This run uses the ASAP7 PDK with modified .lib files. The gates' delay, capacitance and power values were changed, so the results differ from those of the original ASAP7. The other PDK files (.lef, .gds, wire RC) are unchanged.

$ cat src/rtl/serial_rx_fifo.sv
// Show-ahead receive FIFO behind a serial receiver: captures one word per rising
// edge of in_next_word (when enabled) and flags words dropped while full.
module serial_rx_fifo #(
    parameter int BITS      = 8,
    parameter int ADDR_BITS = 4
) (
    input  logic                 in_clk,
    input  logic                 in_rst,
    input  logic                 in_enable,
    input  logic [BITS-1:0]      in_parallel,
    input  logic                 in_next_word,
    input  logic                 in_read,
    input  logic                 in_clear_overflow,
    output logic [BITS-1:0]      out_parallel,
    output logic                 out_valid,
    output logic                 out_empty,
    output logic                 out_full,
    output logic [ADDR_BITS:0]   out_count,
    output logic                 out_overflow
);

    localparam int DEPTH = 1 << ADDR_BITS;
    localparam logic [ADDR_BITS:0] COUNT_MAX = (ADDR_BITS+1)'(DEPTH);

    logic [BITS-1:0]      mem [DEPTH];
    logic [ADDR_BITS-1:0] wr_ptr;
    logic [ADDR_BITS-1:0] rd_ptr;
    logic [ADDR_BITS:0]   count;
    logic                 last_next_word;
    logic                 overflow;

    logic capture;
    logic pop;
    logic wr_en;
    logic drop;

    assign out_empty = (count == '0);
    assign out_full  = (count == COUNT_MAX);
    assign out_valid = ~out_empty;
    assign out_count = count;
    assign out_overflow = overflow;
    assign out_parallel = mem[rd_ptr];

    // A full FIFO still accepts a capture when the same cycle frees a slot.
    assign capture = in_next_word & ~last_next_word & in_enable;
    assign pop     = in_read & ~out_empty;
    assign wr_en   = capture & (~out_full | pop);
    assign drop    = capture & out_full & ~pop;

    // NOTE: storage has no reset; emptiness is defined purely by the pointers and count.
    always_ff @(posedge in_clk) begin
        if (wr_en) begin
            mem[wr_ptr] <= in_parallel;
        end
    end

    // NOTE: all sequential state uses non-blocking assignments so every register
    // sees the pre-edge values of the others.
    always_ff @(posedge in_clk or negedge in_rst) begin
        if (!in_rst) begin
            last_next_word <= 1'b1;
            wr_ptr         <= '0;
            rd_ptr         <= '0;
            count          <= '0;
            overflow       <= 1'b0;
        end else begin
            last_next_word <= in_next_word;
            if (wr_en) begin
                wr_ptr <= wr_ptr + 1'b1;
            end
            if (pop) begin
                rd_ptr <= rd_ptr + 1'b1;
            end
            case ({wr_en, pop})
                2'b10:   count <= count + 1'b1;
                2'b01:   count <= count - 1'b1;
                default: count <= count;
            endcase
            // A drop in the same cycle as a clear request leaves the flag set.
            if (drop) begin
                overflow <= 1'b1;
            end else if (in_clear_overflow) begin
                overflow <= 1'b0;
            end
        end
    end

endmodule
$ cat config.mk
export PLATFORM = asap7
export DESIGN_NAME = serial_rx_fifo
export DESIGN_NICKNAME = d
export VERILOG_FILES = /design/src/rtl/serial_rx_fifo.sv
export SDC_FILE = /design/constraint.sdc
export NUM_CORES = 1
export LEC_CHECK = 0
export BUFFER_PORTS_ARGS = -buffer_cell BUFx2_ASAP7_75t_R
export CAP_MARGIN = 20
export CORE_ASPECT_RATIO = 1.5
export CORE_UTILIZATION = 50
export CORNER = WC
export DETAILED_ROUTE_END_ITERATION = 8
export GPL_TIMING_DRIVEN = 0
export PLACE_DENSITY = 0.79
export SYNTH_ARGS = -nofsm -noshare
export SYNTH_HDL_FRONTEND = slang
export SYNTH_SLANG_ARGS = --single-unit
export WC_NLDM_LIB_FILES = /design/modified/asap7sc7p5t_AO_RVT_SS_nldm_211120.lib /design/modified/asap7sc7p5t_INVBUF_RVT_SS_nldm_220122.lib /design/modified/asap7sc7p5t_OA_RVT_SS_nldm_211120.lib /design/modified/asap7sc7p5t_SIMPLE_RVT_SS_nldm_211120.lib /design/modified/asap7sc7p5t_SEQ_RVT_SS_nldm_220123.lib
$ cat constraint.sdc
# times in ps, capacitances in fF
create_clock -name in_clk -period 460 [get_ports in_clk]
set_input_delay 69 -clock in_clk [delete_from_list [all_inputs] [get_ports in_clk]]
set_output_delay 69 -clock in_clk [all_outputs]
set_load 5 [all_outputs]
$ cat asap7_excerpts/config.mk
# Some lines of asap7/config.mk
# The design's config.mk overrides what is set with ?=.
export DONT_USE_CELLS          = *x1p*_ASAP7* *xp*_ASAP7*
export DONT_USE_CELLS          += SDF* ICG*
export PLACE_DENSITY ?= 0.60
export MIN_ROUTING_LAYER       ?= M2
export MIN_CLK_ROUTING_LAYER   ?= M4
export MAX_ROUTING_LAYER       ?= M7
$ cat asap7_excerpts/tech.lef
# Some lines of asap7/lef/asap7_tech_1x_201209.lef
LAYER M2
  TYPE ROUTING ;
  DIRECTION HORIZONTAL ;
  WIDTH 0.018 ;
  PITCH 0.045 0.036 ;
END M2
LAYER M3
  TYPE ROUTING ;
  DIRECTION VERTICAL ;
  PITCH 0.036 ;
  WIDTH 0.018 ;
END M3
LAYER M4
  TYPE ROUTING ;
  DIRECTION HORIZONTAL ;
  PITCH 0.048 ;
  WIDTH 0.024 ;
END M4
LAYER M5
  TYPE ROUTING ;
  DIRECTION VERTICAL ;
  PITCH 0.048 ;
  WIDTH 0.024 ;
END M5
LAYER M6
  TYPE ROUTING ;
  DIRECTION HORIZONTAL ;
  PITCH 0.064 ;
  WIDTH 0.032 ;
END M6
LAYER M7
  TYPE ROUTING ;
  DIRECTION VERTICAL ;
  PITCH 0.064 ;
  WIDTH 0.032 ;
  TYPE ROUTING ;
  DIRECTION VERTICAL ;
END M7
# Some lines of asap7/lef/asap7sc7p5t_28_R_1x_220121a.lef
SITE asap7sc7p5t
  CLASS CORE ;
  SIZE 0.054 BY 0.270 ;
END asap7sc7p5t
$ cat asap7_excerpts/setRC.tcl
# Some lines of asap7/setRC.tcl
# kohm/um and fF/um, for estimates until the routed wires are extracted.
set_layer_rc -layer M2 -resistance 4.62311E-02 -capacitance 1.84542E-01
set_layer_rc -layer M3 -resistance 3.63251E-02 -capacitance 1.53955E-01
set_layer_rc -layer M4 -resistance 2.03083E-02 -capacitance 1.89434E-01
set_layer_rc -layer M5 -resistance 1.93005E-02 -capacitance 1.71593E-01
set_layer_rc -layer M6 -resistance 1.18619E-02 -capacitance 1.76146E-01
set_layer_rc -layer M7 -resistance 1.25311E-02 -capacitance 1.47030E-01
set_wire_rc -signal -resistance 3.23151E-02 -capacitance 1.73323E-01
set_wire_rc -clock -resistance 5.13971E-02 -capacitance 1.44549E-01
$ cat asap7_excerpts/modified/cells.lib
/* Modified .lib (not the original ASAP7 values) */
/* An excerpt, not the whole library; the values are the modified ones that the flow read. It holds,
   for a selection of cell families, the type with the most total area after synthesis of run 1. It
   also covers part of the worst setup path after layout of run 1. Some of that path's arcs have
   their delay table, with only the index points near the path's slews and loads. Of an arc's
   conditions, only those that set its delay on the path are kept. Further tables are examples, with
   their first few index points only. Units and nominal conditions, the same in each file, are given
   once. Other cells, attributes and tables are omitted. */
/* /design/modified/asap7sc7p5t_AO_RVT_SS_nldm_211120.lib (modified) */
library (asap7sc7p5t_AO_RVT_SS_nldm_211120) {
  delay_model : table_lookup;
  capacitive_load_unit (1,ff);
  leakage_power_unit : "1pW";
  time_unit : "1ps";
  voltage_unit : "1V";
  input_threshold_pct_fall : 50;
  input_threshold_pct_rise : 50;
  nom_voltage : 0.63;
  output_threshold_pct_fall : 50;
  output_threshold_pct_rise : 50;
  slew_lower_threshold_pct_fall : 10;
  slew_lower_threshold_pct_rise : 10;
  slew_upper_threshold_pct_fall : 90;
  slew_upper_threshold_pct_rise : 90;
  lu_table_template (delay_template_7x7_x1) {
    variable_1 : input_net_transition;
    variable_2 : total_output_net_capacitance;
  }
  power_lut_template (power_template_7x7_x1) {
    variable_1 : input_transition_time;
    variable_2 : total_output_net_capacitance;
  }
  cell (AO21x1_ASAP7_75t_R) {
    area : 0.08748;
    leakage_power () {
      value : 1148.81;
    }
    pin (Y) {
      direction : output;
      function : "(A1 * A2) + (B)";
      timing () {
        related_pin : "B";
        timing_sense : positive_unate;
        timing_type : combinational;
        when : "(!A1 * A2)";
        cell_fall (delay_template_7x7_x1) {
          index_1 ("10, 20");
          index_2 ("0.72, 1.44");
          values ( \
            "30.2775, 34.5756", \
            "32.4577, 36.7664" \
          );
        }
      }
      internal_power () {
        related_pin : "B";
        when : "(!A1 * !A2)";
        rise_power (power_template_7x7_x1) {
          index_1 ("5, 10");
          index_2 ("0.72, 1.44, 2.88");
          values ( \
            "0.0718336, 0.0741901, 0.075991", \
            "0.0697529, 0.0722005, 0.0741716" \
          );
        }
      }
    }
    pin (A1) {
      direction : input;
      capacitance : 0.529941;
      rise_capacitance : 0.529941;
      fall_capacitance : 0.522272;
    }
    pin (A2) {
      direction : input;
      capacitance : 0.5441;
      rise_capacitance : 0.543854;
      fall_capacitance : 0.5441;
    }
    pin (B) {
      direction : input;
      capacitance : 0.545015;
      rise_capacitance : 0.541101;
      fall_capacitance : 0.545015;
    }
  }
}
/* /design/modified/asap7sc7p5t_INVBUF_RVT_SS_nldm_220122.lib (modified) */
library (asap7sc7p5t_INVBUF_RVT_SS_nldm_211120) {
  lu_table_template (delay_template_7x7_x1) {
    variable_1 : input_net_transition;
    variable_2 : total_output_net_capacitance;
  }
  cell (BUFx2_ASAP7_75t_R) {
    area : 0.0729;
    leakage_power () {
      value : 1489.86;
    }
    pin (Y) {
      direction : output;
      function : "A";
      timing () {
        related_pin : "A";
        timing_sense : positive_unate;
        timing_type : combinational;
        cell_fall (delay_template_7x7_x1) {
          index_1 ("10, 20");
          index_2 ("1.44, 2.88, 5.76");
          values ( \
            "18.1922, 21.0641, 25.9688", \
            "20.4342, 23.3163, 28.2145" \
          );
        }
      }
    }
    pin (A) {
      direction : input;
      capacitance : 0.51663;
      rise_capacitance : 0.51663;
      fall_capacitance : 0.516502;
    }
  }
  cell (BUFx3_ASAP7_75t_R) {
    area : 0.08748;
    pin (Y) {
      direction : output;
      function : "A";
      timing () {
        related_pin : "A";
        timing_sense : positive_unate;
        timing_type : combinational;
        cell_fall (delay_template_7x7_x1) {
          index_1 ("5, 10, 20, 40, 80");
          index_2 ("5.76, 11.52, 23.04, 46.08");
          values ( \
            "20.988, 27.1693, 38.9123, 62.0601", \
            "21.9845, 28.1797, 39.9225, 63.0875", \
            "24.2608, 30.4613, 42.2133, 65.3691", \
            "28.5688, 34.7667, 46.435, 69.5882", \
            "35.4916, 41.8279, 53.5644, 76.5006" \
          );
        }
      }
    }
    pin (A) {
      direction : input;
      capacitance : 0.599461;
      rise_capacitance : 0.599409;
      fall_capacitance : 0.599461;
    }
  }
  cell (BUFx6f_ASAP7_75t_R) {
    area : 0.1458;
    pin (Y) {
      direction : output;
      function : "A";
      timing () {
        related_pin : "A";
        timing_sense : positive_unate;
        timing_type : combinational;
        cell_fall (delay_template_7x7_x1) {
          index_1 ("20, 40, 80, 160");
          index_2 ("2.88, 5.76, 11.52, 23.04");
          values ( \
            "17.8611, 19.9594, 23.4596, 29.6566", \
            "22.1271, 24.2396, 27.7216, 33.8965", \
            "28.4088, 30.6803, 34.3699, 40.6873", \
            "36.6956, 39.2052, 43.1514, 49.7225" \
          );
        }
      }
    }
    pin (A) {
      direction : input;
      capacitance : 1.14162;
      rise_capacitance : 1.14162;
      fall_capacitance : 1.14038;
    }
  }
  cell (INVx1_ASAP7_75t_R) {
    area : 0.04374;
    leakage_power () {
      value : 445.51;
    }
    pin (Y) {
      direction : output;
      function : "!A";
      timing () {
        related_pin : "A";
        timing_sense : negative_unate;
        timing_type : combinational;
        cell_rise (delay_template_7x7_x1) {
          index_1 ("5, 10, 20");
          index_2 ("0.72, 1.44, 2.88");
          values ( \
            "5.7629, 8.48151, 13.8496", \
            "6.78919, 9.52656, 14.9008", \
            "8.8218, 11.6167, 17.003" \
          );
        }
      }
    }
    pin (A) {
      direction : input;
      capacitance : 0.723457;
      rise_capacitance : 0.723457;
      fall_capacitance : 0.72264;
    }
  }
}
/* /design/modified/asap7sc7p5t_OA_RVT_SS_nldm_211120.lib (modified) */
library (asap7sc7p5t_OA_RVT_SS_nldm_211120) {
  lu_table_template (delay_template_7x7_x1) {
    variable_1 : input_net_transition;
    variable_2 : total_output_net_capacitance;
  }
  cell (OA211x2_ASAP7_75t_R) {
    area : 0.11664;
    leakage_power () {
      value : 1952.91;
    }
    pin (Y) {
      direction : output;
      function : "(A1 * B * C) + (A2 * B * C)";
      timing () {
        related_pin : "A1";
        timing_sense : positive_unate;
        timing_type : combinational;
        cell_fall (delay_template_7x7_x1) {
          index_1 ("10, 20, 40");
          index_2 ("1.44, 2.88");
          values ( \
            "39.9719, 44.8554", \
            "41.7809, 46.659", \
            "45.5089, 50.3908" \
          );
        }
      }
      timing () {
        related_pin : "A2";
        timing_sense : positive_unate;
        timing_type : combinational;
        cell_fall (delay_template_7x7_x1) {
          index_1 ("20, 40, 80");
          index_2 ("1.44, 2.88");
          values ( \
            "41.9622, 46.8432", \
            "46.5998, 51.4803", \
            "56.4359, 61.3043" \
          );
        }
      }
    }
    pin (A1) {
      direction : input;
      capacitance : 0.425367;
      rise_capacitance : 0.423051;
      fall_capacitance : 0.425367;
    }
    pin (A2) {
      direction : input;
      capacitance : 0.452519;
      rise_capacitance : 0.452519;
      fall_capacitance : 0.452096;
    }
    pin (B) {
      direction : input;
      capacitance : 0.343045;
      rise_capacitance : 0.343045;
      fall_capacitance : 0.338339;
    }
    pin (C) {
      direction : input;
      capacitance : 0.352647;
      rise_capacitance : 0.352647;
      fall_capacitance : 0.346173;
    }
  }
}
/* /design/modified/asap7sc7p5t_SIMPLE_RVT_SS_nldm_211120.lib (modified) */
library (asap7sc7p5t_SIMPLE_RVT_SS_nldm_211120) {
  lu_table_template (delay_template_7x7_x1) {
    variable_1 : input_net_transition;
    variable_2 : total_output_net_capacitance;
  }
  power_lut_template (power_template_7x7_x1) {
    variable_1 : input_transition_time;
    variable_2 : total_output_net_capacitance;
  }
  cell (AND5x2_ASAP7_75t_R) {
    area : 0.2916;
    leakage_power () {
      value : 1198.34;
    }
    pin (Y) {
      direction : output;
      function : "(A * B * C * D * E)";
      timing () {
        related_pin : "A";
        timing_sense : positive_unate;
        timing_type : combinational;
        cell_rise (delay_template_7x7_x1) {
          index_1 ("5, 10");
          index_2 ("5.76, 11.52");
          values ( \
            "55.801, 74.6242", \
            "56.7609, 75.5603" \
          );
        }
      }
    }
    pin (A) {
      direction : input;
      capacitance : 0.90289;
      rise_capacitance : 0.900383;
      fall_capacitance : 0.90289;
    }
    pin (B) {
      direction : input;
      capacitance : 0.85855;
      rise_capacitance : 0.85855;
      fall_capacitance : 0.8286;
    }
    pin (C) {
      direction : input;
      capacitance : 0.884946;
      rise_capacitance : 0.884946;
      fall_capacitance : 0.854379;
    }
    pin (D) {
      direction : input;
      capacitance : 0.855525;
      rise_capacitance : 0.855525;
      fall_capacitance : 0.817865;
    }
    pin (E) {
      direction : input;
      capacitance : 0.842028;
      rise_capacitance : 0.842028;
      fall_capacitance : 0.805289;
    }
  }
  cell (FAx1_ASAP7_75t_R) {
    area : 0.20412;
    leakage_power () {
      value : 2874.07;
    }
    pin (CON) {
      direction : output;
      function : "(!A * !B) + (!A * !CI) + (!B * !CI)";
      timing () {
        related_pin : "A";
        timing_sense : negative_unate;
        timing_type : combinational;
        cell_rise (delay_template_7x7_x1) {
          index_1 ("5, 10");
          index_2 ("0.72, 1.44, 2.88");
          values ( \
            "16.5437, 21.8362, 32.3323", \
            "17.5101, 22.8188, 33.34" \
          );
        }
      }
    }
    pin (SN) {
      direction : output;
      function : "(A * B * !CI) + (A * !B * CI) + (!A * B * CI) + (!A * !B * !CI)";
    }
    pin (A) {
      direction : input;
      capacitance : 1.95045;
      rise_capacitance : 1.95045;
      fall_capacitance : 1.94662;
    }
    pin (B) {
      direction : input;
      capacitance : 2.13413;
      rise_capacitance : 2.13295;
      fall_capacitance : 2.13413;
    }
    pin (CI) {
      direction : input;
      capacitance : 1.61948;
      rise_capacitance : 1.61414;
      fall_capacitance : 1.61948;
    }
  }
  cell (NAND2x1_ASAP7_75t_R) {
    area : 0.08748;
    leakage_power () {
      value : 632.338;
    }
    pin (Y) {
      direction : output;
      function : "(!A) + (!B)";
      timing () {
        related_pin : "A";
        timing_sense : negative_unate;
        timing_type : combinational;
        cell_rise (delay_template_7x7_x1) {
          index_1 ("5, 10");
          index_2 ("0.72, 1.44, 2.88");
          values ( \
            "12.9827, 17.0994, 25.1592", \
            "14.4088, 18.5608, 26.6541" \
          );
        }
      }
    }
    pin (A) {
      direction : input;
      capacitance : 1.00814;
      rise_capacitance : 1.00814;
      fall_capacitance : 0.972738;
    }
    pin (B) {
      direction : input;
      capacitance : 1.00764;
      rise_capacitance : 1.00754;
      fall_capacitance : 1.00764;
    }
  }
  cell (NOR2x1_ASAP7_75t_R) {
    area : 0.08748;
    leakage_power () {
      value : 716.841;
    }
    pin (Y) {
      direction : output;
      function : "(!A * !B)";
      timing () {
        related_pin : "A";
        timing_sense : negative_unate;
        timing_type : combinational;
        cell_rise (delay_template_7x7_x1) {
          index_1 ("5, 10");
          index_2 ("0.72, 1.44, 2.88");
          values ( \
            "12.6897, 16.9213, 25.2921", \
            "14.1749, 18.4379, 26.8431" \
          );
        }
      }
      internal_power () {
        related_pin : "B";
        rise_power (power_template_7x7_x1) {
          index_1 ("5, 10");
          index_2 ("0.72, 1.44");
          values ( \
            "0.214876, 0.218003", \
            "0.209114, 0.212866" \
          );
        }
      }
    }
    pin (A) {
      direction : input;
      capacitance : 1.10944;
      rise_capacitance : 1.07745;
      fall_capacitance : 1.10944;
    }
    pin (B) {
      direction : input;
      capacitance : 1.12767;
      rise_capacitance : 1.12767;
      fall_capacitance : 1.12564;
    }
  }
  cell (OR3x1_ASAP7_75t_R) {
    area : 0.08748;
    leakage_power () {
      value : 564.818;
    }
    pin (Y) {
      direction : output;
      function : "(A) + (B) + (C)";
      timing () {
        related_pin : "A";
        timing_sense : positive_unate;
        timing_type : combinational;
        cell_rise (delay_template_7x7_x1) {
          index_1 ("5, 10");
          index_2 ("0.72, 1.44, 2.88");
          values ( \
            "10.7804, 13.5115, 18.7448", \
            "11.7578, 14.5023, 19.7602" \
          );
        }
      }
    }
    pin (A) {
      direction : input;
      capacitance : 0.543687;
      rise_capacitance : 0.543687;
      fall_capacitance : 0.542955;
    }
    pin (B) {
      direction : input;
      capacitance : 0.505794;
      rise_capacitance : 0.499266;
      fall_capacitance : 0.505794;
    }
    pin (C) {
      direction : input;
      capacitance : 0.50631;
      rise_capacitance : 0.497465;
      fall_capacitance : 0.50631;
    }
  }
  cell (TIEHIx1_ASAP7_75t_R) {
    area : 0.04374;
    leakage_power () {
      value : 0.756108;
    }
    pin (H) {
      direction : output;
      function : "1";
    }
  }
  cell (XNOR2x2_ASAP7_75t_R) {
    area : 0.16038;
    leakage_power () {
      value : 2131.97;
    }
    pin (Y) {
      direction : output;
      function : "(A * B) + (!A * !B)";
      timing () {
        related_pin : "A";
        timing_sense : positive_unate;
        timing_type : combinational;
        when : "B";
        cell_rise (delay_template_7x7_x1) {
          index_1 ("5, 10, 20");
          index_2 ("1.44, 2.88, 5.76");
          values ( \
            "17.7242, 20.9953, 26.647", \
            "18.4598, 21.732, 27.3843", \
            "19.9096, 23.1757, 28.8298" \
          );
        }
      }
    }
    pin (A) {
      direction : input;
      capacitance : 1.0285;
      rise_capacitance : 1.02757;
      fall_capacitance : 1.0285;
    }
    pin (B) {
      direction : input;
      capacitance : 0.979022;
      rise_capacitance : 0.979022;
      fall_capacitance : 0.881959;
    }
  }
}
/* /design/modified/asap7sc7p5t_SEQ_RVT_SS_nldm_220123.lib (modified) */
library (asap7sc7p5t_SEQ_RVT_SS_nldm_220123) {
  lu_table_template (delay_template_7x7) {
    variable_1 : input_net_transition;
    variable_2 : total_output_net_capacitance;
  }
  power_lut_template (passive_power_template_7x1) {
    variable_1 : input_transition_time;
  }
  cell (DFFASRHQNx1_ASAP7_75t_R) {
    area : 0.37908;
    pin (QN) {
      direction : output;
      function : "IQN";
      timing () {
        related_pin : "CLK";
        timing_sense : non_unate;
        timing_type : rising_edge;
        cell_fall (delay_template_7x7) {
          index_1 ("10, 20");
          index_2 ("0.72, 1.44, 2.88, 5.76");
          values ( \
            "66.5637, 74.1568, 85.6575, 102.292", \
            "69.562, 77.1361, 88.6407, 105.282" \
          );
        }
      }
    }
    pin (CLK) {
      direction : input;
      capacitance : 0.503419;
      rise_capacitance : 0.503419;
      fall_capacitance : 0.502739;
    }
    pin (D) {
      direction : input;
      capacitance : 0.612261;
      rise_capacitance : 0.612261;
      fall_capacitance : 0.605164;
    }
    pin (RESETN) {
      direction : input;
      capacitance : 0.816669;
      rise_capacitance : 0.816669;
      fall_capacitance : 0.813237;
    }
    pin (SETN) {
      direction : input;
      capacitance : 1.19064;
      rise_capacitance : 1.19064;
      fall_capacitance : 1.19004;
    }
    ff (IQN,IQNN) {
      clear : "!SETN";
      clocked_on : "CLK";
      next_state : "!D";
      preset : "!RESETN";
    }
  }
  cell (DFFHQNx1_ASAP7_75t_R) {
    area : 0.2916;
    leakage_power () {
      value : 2014.87;
    }
    pin (QN) {
      direction : output;
      function : "IQN";
    }
    pin (CLK) {
      direction : input;
      capacitance : 0.5181;
      rise_capacitance : 0.518018;
      fall_capacitance : 0.5181;
      internal_power () {
        when : "(!D * !QN)";
        fall_power (passive_power_template_7x1) {
          index_1 ("5, 10");
          values ( \
            "0.541562, 0.539039" \
          );
        }
      }
    }
    pin (D) {
      direction : input;
      capacitance : 0.608682;
      rise_capacitance : 0.608682;
      fall_capacitance : 0.601642;
    }
    ff (IQN,IQNN) {
      clocked_on : "CLK";
      next_state : "!D";
    }
  }
}
(results with the modified .lib)
; Use of the excerpt's cells after synthesis of run 1
[synth_cell_usage]
columns = cell_type, count, area_um2
row1 = DFFHQNx1, 128, 37.325
row2 = AO21x1, 108, 9.448
row3 = NOR2x1, 97, 8.486
row4 = NAND2x1, 92, 8.048
row5 = OA211x2, 56, 6.532
row6 = DFFASRHQNx1, 15, 5.686
row7 = INVx1, 73, 3.193
row8 = BUFx2, 43, 3.135
row9 = AND5x2, 6, 1.750
row10 = BUFx6f, 11, 1.604
row11 = OR3x1, 18, 1.575
row12 = XNOR2x2, 9, 1.443
row13 = BUFx3, 7, 0.612
row14 = FAx1, 2, 0.408
row15 = TIEHIx1, 1, 0.044
row16 = types not in the excerpt (15), 113, 11.693
row17 = all cells, 779, 100.981

; Cell delays on the worst setup path of the routed design of run 1
; Extracted parasitics: loads include the wires, and delays are computed at the effective capacitance, not at the whole load.
[layout_launch]
path_type = register -> output
launch_clock_arrival_ps = 75.1
[layout_path_arcs]
columns = cell_type, arc, edge_in_out, wire_delay_in_ps, input_slew_ps, load_cap_fF, arc_delay_ps, t_out_ps
row1 = DFFASRHQNx1, CLK->QN, rise->fall, 0.0, 14.4, 2.12, 80.8, 155.9
row2 = BUFx6f, A->Y, fall->fall, 0.2, 42.8, 9.42, 26.3, 182.4
row3 = BUFx3, A->Y, fall->fall, 0.9, 16.2, 11.89, 28.1, 211.4
row4 = BUFx3, A->Y, fall->fall, 1.8, 32.2, 7.81, 28.7, 241.9
row5 = OA211x2, A2->Y, fall->fall, 0.9, 21.9, 0.92, 40.6, 283.5
row6 = OA211x2, A1->Y, fall->fall, 0.1, 17.1, 1.21, 40.4, 324.0
row7 = AO21x1, B->Y, fall->fall, 0.2, 18.6, 0.86, 33.0, 357.2
row8 = BUFx2, A->Y, fall->fall, 0.1, 16.1, 5.10, 26.0, 383.3
[layout_path_end]
arrival_time_ps = 383.7
t_required_ps = 391.0
slack_ps = 7.3

(results with the modified .lib)
==> flow_metrics.env, run 1 <==
export IMPL_start_util_pct=50.6
export IMPL_grtUsageTotal_pct=10.4
export IMPL_finalHoldViolations=0
export IMPL_synth_seq_cells=143
export IMPL_dp_slack_ps=35.9
export IMPL_nFillCells=1021
export IMPL_rsz0062_at_grt="yes"
export IMPL_cellLeakagePower_uw=0.867
export IMPL_worst_pin_slew_ps=155
export IMPL_outcome="completed"
export IMPL_dieArea_sq_um=264
export IMPL_ctsLongestPathBuffers=2
export IMPL_postSynthAreaPerCell_sq_um=0.130
export IMPL_holdCritStartpoint="in_next_word"
export IMPL_cp_slowest_cell="DFFASRHQNx1"
export IMPL_yosysWarnings=1
export IMPL_worstSetupPathType="flop to output port"
export IMPL_finalWorstSetupSlack_ps=7.30
export IMPL_hold_class="input pin to flop"
export IMPL_switchingPower_uw=607
export IMPL_cp_cell_sequence="BUFx6f, BUFx3, BUFx3, OA211x2, OA211x2, AO21x1, BUFx2"
export IMPL_numCtsBuffers=17
export IMPL_areaGrowthSynthToFinish_pct=12.0
export IMPL_rows=64
export IMPL_slew_headroom_pct=51.6
export IMPL_viasPerCell=6.96
export IMPL_critical_path_startpoint="rd_ptr[0]"
export IMPL_clock_latency_ps=76
export IMPL_r2r_worst_path_cells=10
export IMPL_io_pins=31
export IMPL_cts_tree="done"
export IMPL_fin_nets=863
export IMPL_ant_nets=0
export IMPL_cp_end_kind="output port"
export IMPL_cts_sinks=143
export IMPL_syn_inst=779
export IMPL_htree_levels=4
export IMPL_cts_root_buf="BUFx4"
export IMPL_coreArea_sq_um=200
export IMPL_fin_crit_sh_pct=98.4
export IMPL_reg2reg_from="out_count[3]"
export IMPL_r2r_slack_ps=31
export IMPL_finalPower_uw=1770
export IMPL_grt_max_degree=17
export IMPL_peakVddDrop_v=0.00384
export IMPL_syn_area_sq_um=101
export IMPL_drive_gt1_share_pct=31.9
export IMPL_ys_seq_area_share_pct=42.6
export IMPL_cts_clk_slew_worst_paths_ps=15
export IMPL_post_route_drc_count=0
export IMPL_critPathArrivalTime_ps=384
export IMPL_grt_pass1_wl_um=3330
export IMPL_dp_hpwl_um=1620
export IMPL_drv_cap=0
export IMPL_r2r_end="out_count[3]"
export IMPL_holdPathStages=2
export IMPL_post_drt_wl_per_cell_um=2.24
export IMPL_worst_setup_path_start_kind="flop"
export IMPL_skew_ps=7.41
export IMPL_critPathMaxFanout=10
export IMPL_whs_ps=8.80
export IMPL_fmax_mhz=2210
export IMPL_holdPathEnd="last_next_word"
export IMPL_vias=6868
export IMPL_max_stage_delay_ps=81
export IMPL_setup_viol=0
export IMPL_power_per_cell_area_mw_per_mm2=15700
export IMPL_ys_types=30
export IMPL_comb_power_share_pct=45.0
export IMPL_p_int_uw=1170
export IMPL_drtPass1Iterations=4
export IMPL_finalCriticalPeriod_ps=453
export IMPL_die_w_um=13.6
export IMPL_gp_congestion=0.592
export IMPL_initialDrtViolationCount=156
export IMPL_maxSlewViolCount=0
export IMPL_drt_total_wl_um=2210
export IMPL_portBuffers=30
export IMPL_netSwitchingFraction_pct=34.2
export IMPL_crit_required_ps=391
export IMPL_grt_overflow=0
export IMPL_seq_power_share_pct=41.6
export IMPL_insertedDiodeCount=0
export IMPL_die_h_um=19.4
export IMPL_grt_pass1_vias=6402
export IMPL_clkPwrFrac_pct=13.4
-- state kept, by name (all words and copies together) (netlist names) --
register	flops
wr_ptr	4
mem	128
rd_ptr	4
last_next_word	1
out_overflow	1
out_count	5
-- Yosys cell counts --
cell / count / area [sq um]
BUFx3: 7 / 0.612
NOR2x1: 97 / 8.49
TIEHIx1: 1 / 0.0437
AND5x2: 6 / 1.75
AOI211x1: 2 / 0.350
OR4x1: 3 / 0.306
INVx1: 73 / 3.19
NAND2x1: 92 / 8.05
BUFx4f: 1 / 0.117
XNOR2x2: 9 / 1.44
AO32x1: 1 / 0.117
AND4x1: 3 / 0.306
DFFASRHQNx1: 15 / 5.69
NAND3x1: 1 / 0.160
FAx1: 2 / 0.408
AND2x4: 1 / 0.146
OA211x2: 56 / 6.53
OR2x2: 7 / 0.612
AO21x1: 108 / 9.45
AOI21x1: 2 / 0.233
OAI21x1: 13 / 1.52
OR3x1: 18 / 1.57
BUFx2: 43 / 3.13
AO21x2: 14 / 1.43
AND3x1: 11 / 0.962
AND2x2: 8 / 0.700
OR5x1: 3 / 0.350
OA21x2: 43 / 4.39
BUFx6f: 11 / 1.60
DFFHQNx1: 128 / 37.3
-- power groups by stage --
stage / combinational, uW / sequential, uW / clock, uW
after floorplan: 674 / 733 / 0
after global placement: 771 / 746 / 0
after detailed placement: 777 / 746 / 0
after CTS: 787 / 737 / 239
after global routing: 826 / 744 / 248
final: 799 / 737 / 238
-- logic make-up (layout without fill, tap and decap cells) --
group,count (synthesis),after routing,synth area share [%]
simple gates,250,250,23.2
xor+xnor,9,9,1.43
buf+inv,135,201,8.58
flops,143,143,42.6
fa+ha+maj,2,2,0.404
compound gates,239,239,23.8
other cells,1,15,0.0433
-- critical path: cells and delay by family, from the launching register on --
| family | cells | cell delay [ps] |
|---|---|---|
| flops | 1 | 81 |
| buf+inv | 4 | 109 |
| compound gates | 3 | 114 |
-- metal layers --
metal  wire (um)  part of all wire [%]  vias to the layer above  global-route usage (%)
M1             -                     -                     2696                       -
M7             0                     0                        -                       0
M5            53                   2.4                        2                    2.76
M6             2                 0.090                        0                       0
M4           191                   8.6                       47                    2.31
M2           731                    33                     3777                    21.2
M3          1230                    56                      346                    23.6
-- cell type report --
type,count,area [sq um],share of cell area [%]
buffer,62,5.80,5.13
sequential,143,43.0,38.0
inverter,73,3.22,2.85
timing repair buffer,35,2.60,2.30
clock buffer,19,3.56,3.15
tap,128,3.73,3.30
multi-input combinational,500,49.3,43.6
tie,15,0.656,0.580
clock inverter,12,1.24,1.10
-- how the worst max path moves through the flow --
stage	end	cells after the start
global placement	out_count[3]	10
CTS	out_parallel[6]	8
global route	out_parallel[7]	7
finish	out_parallel[7]	7
detailed placement	out_count[3]	10
floorplan	out_count[3]	10
-- cell usage in the layout, fill, tap and decap left out, drive strengths merged --
master     instances
AND2               9
AND3              11
AND4               3
AND5               6
AO21             122
AO32               1
AOI21              2
AOI211             2
BUF              116
CKINVDC            1
DFFASRHQN         15
DFFHQN           128
FA                 2
INV               84
NAND2             92
NAND3              1
NOR2              97
OA21              43
OA211             56
OAI21             13
OR2                7
OR3               18
OR4                3
OR5                3
TIEHI             15
XNOR2              9
-- timing repair --
| item | in CTS | in global routing |
|---|---|---|
| pin swaps | 0 | 1 |
| endpoints found under the setup margin | 8 | 8 |
| gates cloned | 0 | 0 |
| setup buffers | 3 | 0 |
| hold buffers | 1 | 1 |
| gates resized for setup | 3 | 16 |
| hold endpoints to repair | 1 | 10 |
-- metrics by stage --
step | setup TNS, ps | cells | util, % | area (sq um)
floorplan | 0 | 793 | - | 102
global placement | 0 | 951 | 53.8 | 108
detailed placement | 0 | 951 | 53.8 | 108
CTS | 0 | 986 | 56.4 | 113
global route | -4.06 | 987 | 56.6 | 113
finish | 0 | 987 | 56.6 | 113
Power figures use the tool's default switching activity.
==> run 2, diff against run 1 <==
==> constraint.sdc (replaced) <==
# times in ps, capacitances in fF
create_clock -name in_clk -period 460 [get_ports in_clk]
set_input_delay 46 -clock in_clk [delete_from_list [all_inputs] [get_ports in_clk]]
set_output_delay 46 -clock in_clk [all_outputs]
set_load 5 [all_outputs]
(results with the modified .lib)
==> run 2 against run 1 <==
  * Power fell by 0.50%
  * Clock-buffer cell count did not move
  * Clock skew rose by 0.23 ps
  * Sequential share of layout area rose by 0.054 points
  * Clock power barely moved
  * First-iteration DRC count rose by 21%
  * Flip-flop and latch count did not move
  * Critical endpoint is now out_parallel[6]
  * Routed wire length fell by 0.23%
  * Critical path depth rose by 1
==> flow_metrics.env, run 2 (synthesis gave the netlist of run 1 again) <==
export IMPL_cp_end_kind="output port"
export IMPL_skew_ps=7.64
export IMPL_crit_required_ps=414
export IMPL_cp_cell_sequence="BUFx2, BUFx2, NAND2x1, OA211x2, OR3x1, OA211x2, AO21x1, BUFx2"
export IMPL_peakVddDrop_v=0.00374
export IMPL_place_inst=951
export IMPL_critPathMaxFanout=10
export IMPL_wl_m4_um=190
export IMPL_grt_pass1_vias=6403
export IMPL_p_int_uw=1160
export IMPL_io_pins=31
export IMPL_grtUsageTotal_pct=10.3
export IMPL_r2r_worst_path_cells=10
export IMPL_routedLengthm2_um=732
export IMPL_hold_class="input pin to asynchronous set/reset pin"
export IMPL_power_per_cell_area_mw_per_mm2=15600
export IMPL_max_stage_delay_ps=70
export IMPL_tns_ps=0
export IMPL_fin_crit_sh_pct=97.6
export IMPL_die_w_um=13.6
export IMPL_cellLeakagePower_uw=0.861
export IMPL_finalNonFillerCells=990
export IMPL_post_route_drc_count=0
export IMPL_worst_setup_path_start_kind="flop"
export IMPL_cts_sinks=143
export IMPL_grt_overflow=0
export IMPL_worst_pin_slew_ps=156
export IMPL_comb_power_share_pct=44.7
export IMPL_post_drt_wl_per_cell_um=2.23
export IMPL_cp_slowest_cell="DFFASRHQNx1"
export IMPL_rows=64
export IMPL_setup_viol=0
export IMPL_finalPower_uw=1760
export IMPL_mostFrequentLayoutCells="128 x DFFHQNx1, 108 x AO21x1, 97 x NOR2x1"
export IMPL_clkPwrFrac_pct=13.5
export IMPL_largest_register="mem"
export IMPL_largest_reg_flops=128
export IMPL_cts_root_buf="BUFx4"
export IMPL_critPathMostFrequentCell="BUFx2"
export IMPL_wl_m3_um=1220
export IMPL_clock_latency_ps=76
export IMPL_areaGrowthSynthToFinish_pct=11.8
export IMPL_final_common_cell="DFFHQNx1"
export IMPL_grt_pass1_wl_um=3330
export IMPL_rsz0062_at_grt="no"
export IMPL_nFillCells=1027
export IMPL_maxSlewViolCount=0
export IMPL_seq_power_share_pct=41.8
export IMPL_drive_gt1_share_pct=31.9
export IMPL_dp_hpwl_um=1620
export IMPL_start_util_pct=50.6
export IMPL_die_h_um=19.4
export IMPL_drtPass1Iterations=4
export IMPL_dieArea_sq_um=264
export IMPL_slew_headroom_pct=51.3
export IMPL_cts_tree="done"
export IMPL_outcome="completed"
export IMPL_htree_levels=4
export IMPL_gp_congestion=0.592
export IMPL_initialDrtViolationCount=188
export IMPL_worstSetupPathType="flop to output port"
export IMPL_portBuffers=30
export IMPL_viasPerCell=6.93
export IMPL_insertedDiodeCount=0
export IMPL_ctsLongestPathBuffers=2
export IMPL_fmax_mhz=2230
export IMPL_cts_clk_slew_worst_paths_ps=15
export IMPL_grt_max_degree=17
export IMPL_finalCriticalPeriod_ps=449
export IMPL_ant_nets=0
export IMPL_critPathArrivalTime_ps=403
export IMPL_fin_nets=866
export IMPL_netSwitchingFraction_pct=34.2
export IMPL_numCtsBuffers=17
export IMPL_coreArea_sq_um=200
export IMPL_drv_cap=0
export IMPL_finalHoldViolations=0
export IMPL_drt_total_wl_um=2210
export IMPL_switchingPower_uw=604
export IMPL_vias=6860
run 2: power by group through the flow:
stage	sequential, uW	clock (uW)	combinational, uW
final	737	238	790
after floorplan	733	0	674
after global placement	746	0	771
after detailed placement	746	0	777
after global routing	744	248	818
after CTS	739	239	782
run 2: repair_timing:
item / 4_1_cts / 5_1_grt
gates resized for setup: 0 / 1
hold buffers: 4 / 1
setup buffers: 1 / 2
endpoints found under the setup margin: 2 / 5
endpoints found under the hold margin: 16 / 1
run 2: layer usage:
layer / up-vias / track usage [%] / share of wire, %
M6: 0 / 0 / 0
M1: 2702 / - / -
M3: 363 / 23.5 / 55
M5: 0 / 2.76 / 2.8
M2: 3744 / 21.2 / 33
M7: - / 0 / 0
M4: 51 / 2.29 / 8.6
run 2: worst max-delay path: cells and delay by family (launching register included):
kind | cells | cell delay [ps]
AO/OA/AOI/OAI | 3 | 121
buffers and inverters | 3 | 89
flip-flops | 1 | 70
AND/OR/NAND/NOR | 2 | 45
run 2: worst paths after layout:
| kind | startpoint | slack, ps | end |
|---|---|---|---|
| setup / recovery | rd_ptr[0] | 11 | out_parallel[6] |
| hold / removal | in_rst | 4 | wr_ptr[1] |
| setup reg to reg | out_count[3] | 31 | out_count[3] |
| hold reg to reg | mem[4][3] | 65 | mem[4][3] |
| max in group asynchronous | in_rst | 408 | last_next_word |
| min in group in_clk | in_clear_overflow | 8 | out_overflow |
run 2: through the flow:
| step | instance area [sq um] | util, % | hold slack, ps | worst slack, ps |
|---|---|---|---|---|
| after floorplan | 102 | - | 11.3 | 56.8 |
| after global placement | 108 | 53.8 | 50.3 | 38.3 |
| after detailed placement | 108 | 53.8 | 50.5 | 35.9 |
| after CTS | 113 | 56.4 | 2.22 | 7.41 |
| after global routing | 113 | 56.5 | 0.387 | 2.39 |
| final | 113 | 56.5 | 3.75 | 10.8 |
run 2: area by class of cell:
cell class              instances  area (sq um)  share of cell area (%)
well taps                     128          3.73                    3.31
flip-flops and latches        143          43.0                    38.1
clock inverters                12          1.24                    1.10
multi-input cells             500          49.3                    43.6
repair buffers                 38          2.78                    2.47
plain buffers                  62          5.48                    4.85
inverters                      73          3.19                    2.83
tie cells                      15         0.656                   0.581
clock buffers                  19          3.56                    3.15
==> run 3, diff against run 2 <==
--- a/constraint.sdc
+++ b/constraint.sdc
@@ -3,3 +3,3 @@
 set_input_delay 46 -clock in_clk [delete_from_list [all_inputs] [get_ports in_clk]]
 set_output_delay 46 -clock in_clk [all_outputs]
-set_load 5 [all_outputs]
+set_load 0.5 [all_outputs]
(results with the modified .lib)
==> run 3 against run 2 <==
  * Clock power about the same
  * Global-route usage about the same
  * Sequential power about the same
  * Design area down 0.14%
  * Flip-flop and latch count unchanged
==> flow_metrics.env, run 3 (synthesis gave the netlist of run 1 again) <==
export IMPL_outcome="completed"
export IMPL_critPathMaxFanout=10
export IMPL_post_route_drc_count=0
export IMPL_rows=64
export IMPL_cts_root_buf="BUFx4"
export IMPL_die_h_um=19.4
export IMPL_grt_max_degree=17
export IMPL_grtUsageTotal_pct=10.3
export IMPL_finalWorstSetupSlack_ps=8.66
export IMPL_portBuffers=30
export IMPL_crit_family="compound AO/OA/AOI/OAI gates"
export IMPL_hold_class="input pin to asynchronous set/reset pin"
export IMPL_drv_cap=0
export IMPL_setup_viol=0
export IMPL_mostFrequentLayoutCells="128 x DFFHQNx1, 108 x AO21x1, 97 x NOR2x1"
export IMPL_r2r_slack_ps=31
export IMPL_insertedDiodeCount=0
export IMPL_r2r_worst_path_cells=10
export IMPL_fin_crit_sh_pct=98.1
export IMPL_clock_latency_ps=76
export IMPL_cts_clk_slew_worst_paths_ps=15
export IMPL_numCtsBuffers=17
export IMPL_wl_m3_um=1230
export IMPL_finalPower_uw=1720
export IMPL_worst_setup_path_start_kind="flop"
export IMPL_viasPerCell=6.95
export IMPL_fmax_mhz=2220
export IMPL_largest_register="mem"
export IMPL_ctsLongestPathBuffers=2
export IMPL_maxSlewViolCount=0
export IMPL_cts_sinks=143
export IMPL_critPathMostFrequentCell="BUFx2"
export IMPL_ant_nets=0
export IMPL_fin_nets=864
export IMPL_cp_slowest_cell="DFFASRHQNx1"
export IMPL_io_pins=31
export IMPL_dp_slack_ps=35.9
export IMPL_dp_hpwl_um=1620
export IMPL_grt_overflow=0
export IMPL_tns_ps=0
export IMPL_skew_ps=7.57
export IMPL_cellLeakagePower_uw=0.859
export IMPL_htree_levels=4
export IMPL_cp_cell_sequence="BUFx2, BUFx2, NAND2x1, OA211x2, OR3x1, OA211x2, AO21x1, BUFx2"
export IMPL_place_inst=951
export IMPL_reg2reg_from="out_count[3]"
export IMPL_slew_headroom_pct=51.6
export IMPL_largest_reg_flops=128
export IMPL_crit_required_ps=414
export IMPL_crit_buf_inv=3
export IMPL_drtPass1Iterations=4
export IMPL_power_per_cell_area_mw_per_mm2=15200
export IMPL_cts_tree="done"
export IMPL_finalNonFillerCells=988
export IMPL_cp_end_kind="output port"
export IMPL_dieArea_sq_um=264
export IMPL_coreArea_sq_um=200
export IMPL_peakVddDrop_v=0.00350
export IMPL_grt_pass1_vias=6398
export IMPL_worstSetupPathType="flop to output port"
export IMPL_finalCriticalPeriod_ps=451
export IMPL_gp_congestion=0.592
export IMPL_drt_total_wl_um=2200
export IMPL_worst_pin_slew_ps=155
export IMPL_routedLengthm2_um=726
export IMPL_initialDrtViolationCount=150
export IMPL_wl_m4_um=190
export IMPL_finalHoldViolations=0
export IMPL_drive_gt1_share_pct=31.7
export IMPL_vias=6865
export IMPL_post_drt_wl_per_cell_um=2.23
export IMPL_grt_pass1_wl_um=3330
export IMPL_final_common_cell="DFFHQNx1"
export IMPL_critPathArrivalTime_ps=405
export IMPL_r2r_end="out_count[3]"
export IMPL_start_util_pct=50.6
export IMPL_final_util_pct=56.5
export IMPL_die_w_um=13.6
export IMPL_max_stage_delay_ps=82
export IMPL_areaGrowthSynthToFinish_pct=11.7
==> run 3: changes by cell type in the layout (fill, tap and decap cells not counted), sizes merged <==
cell,change
BUF,-2
==> run 3: what timing repair did <==
item,4_1_cts,5_1_grt
endpoints found under the hold margin,16,1
hold buffers,4,1
resized for setup,0,1
setup endpoints to repair,0,3
setup buffers,0,1
==> run 3: worst reg2reg max path, delay by kind of cell (launching register included) <==
kind	cells	stage delay (ps)
AO/OA/AOI/OAI	2	107
XOR/XNOR	1	24
adder cells (fa/ha/maj)	2	66
buffers and inverters	3	50
flip-flops	1	86
AND/OR/NAND/NOR	2	73
==> run 3: routing by layer <==
| layer | GRT usage (%) | part of all wire, % | vias up |
|---|---|---|---|
| M7 | 0 | 0 | - |
| M6 | 0 | 0 | 0 |
| M5 | 2.76 | 2.6 | 0 |
| M4 | 2.29 | 8.6 | 51 |
| M3 | 23.5 | 56 | 356 |
| M2 | 21.1 | 33 | 3760 |
| M1 | - | - | 2698 |
==> run 3: stage by stage <==
| step | hold WS, ps | instance area, sq um |
|---|---|---|
| after floorplan | 11.3 | 102 |
| after global placement | 50.3 | 108 |
| after detailed placement | 50.5 | 108 |
| after CTS | 2.22 | 113 |
| after global routing | 0.387 | 113 |
| final | 3.56 | 113 |
==> run 3: cell type report <==
type	count	area (sq um)
fillers	1026	86.9
multi-input cells	500	49.3
flip-flops and latches	143	43.0
plain buffers	62	5.48
well taps	128	3.73
clock buffers	19	3.56
inverters	73	3.19
repair buffers	36	2.62
clock inverters	12	1.24
tie cells	15	0.656
==> run 3: how the worst max path moves through the flow <==
stage / start / endpoint / slack [ps] / cells past startpoint
final: rd_ptr[0] / out_parallel[6] / 9 / 8
after global routing: rd_ptr[0] / out_parallel[7] / -0.5 / 7
after CTS: rd_ptr[0] / out_parallel[7] / 5 / 7
after detailed placement: out_count[3] / out_count[3] / 36 / 10
after global placement: out_count[3] / out_count[3] / 38 / 10
after floorplan: out_count[3] / out_count[3] / 57 / 10
==> run 3: power by group <==
part	internal, uW	leakage, uW	switching, uW
Combinational	423	0.497	316
Clock	105	0.0675	133
Sequential	629	0.294	111
Total	1160	0.859	559
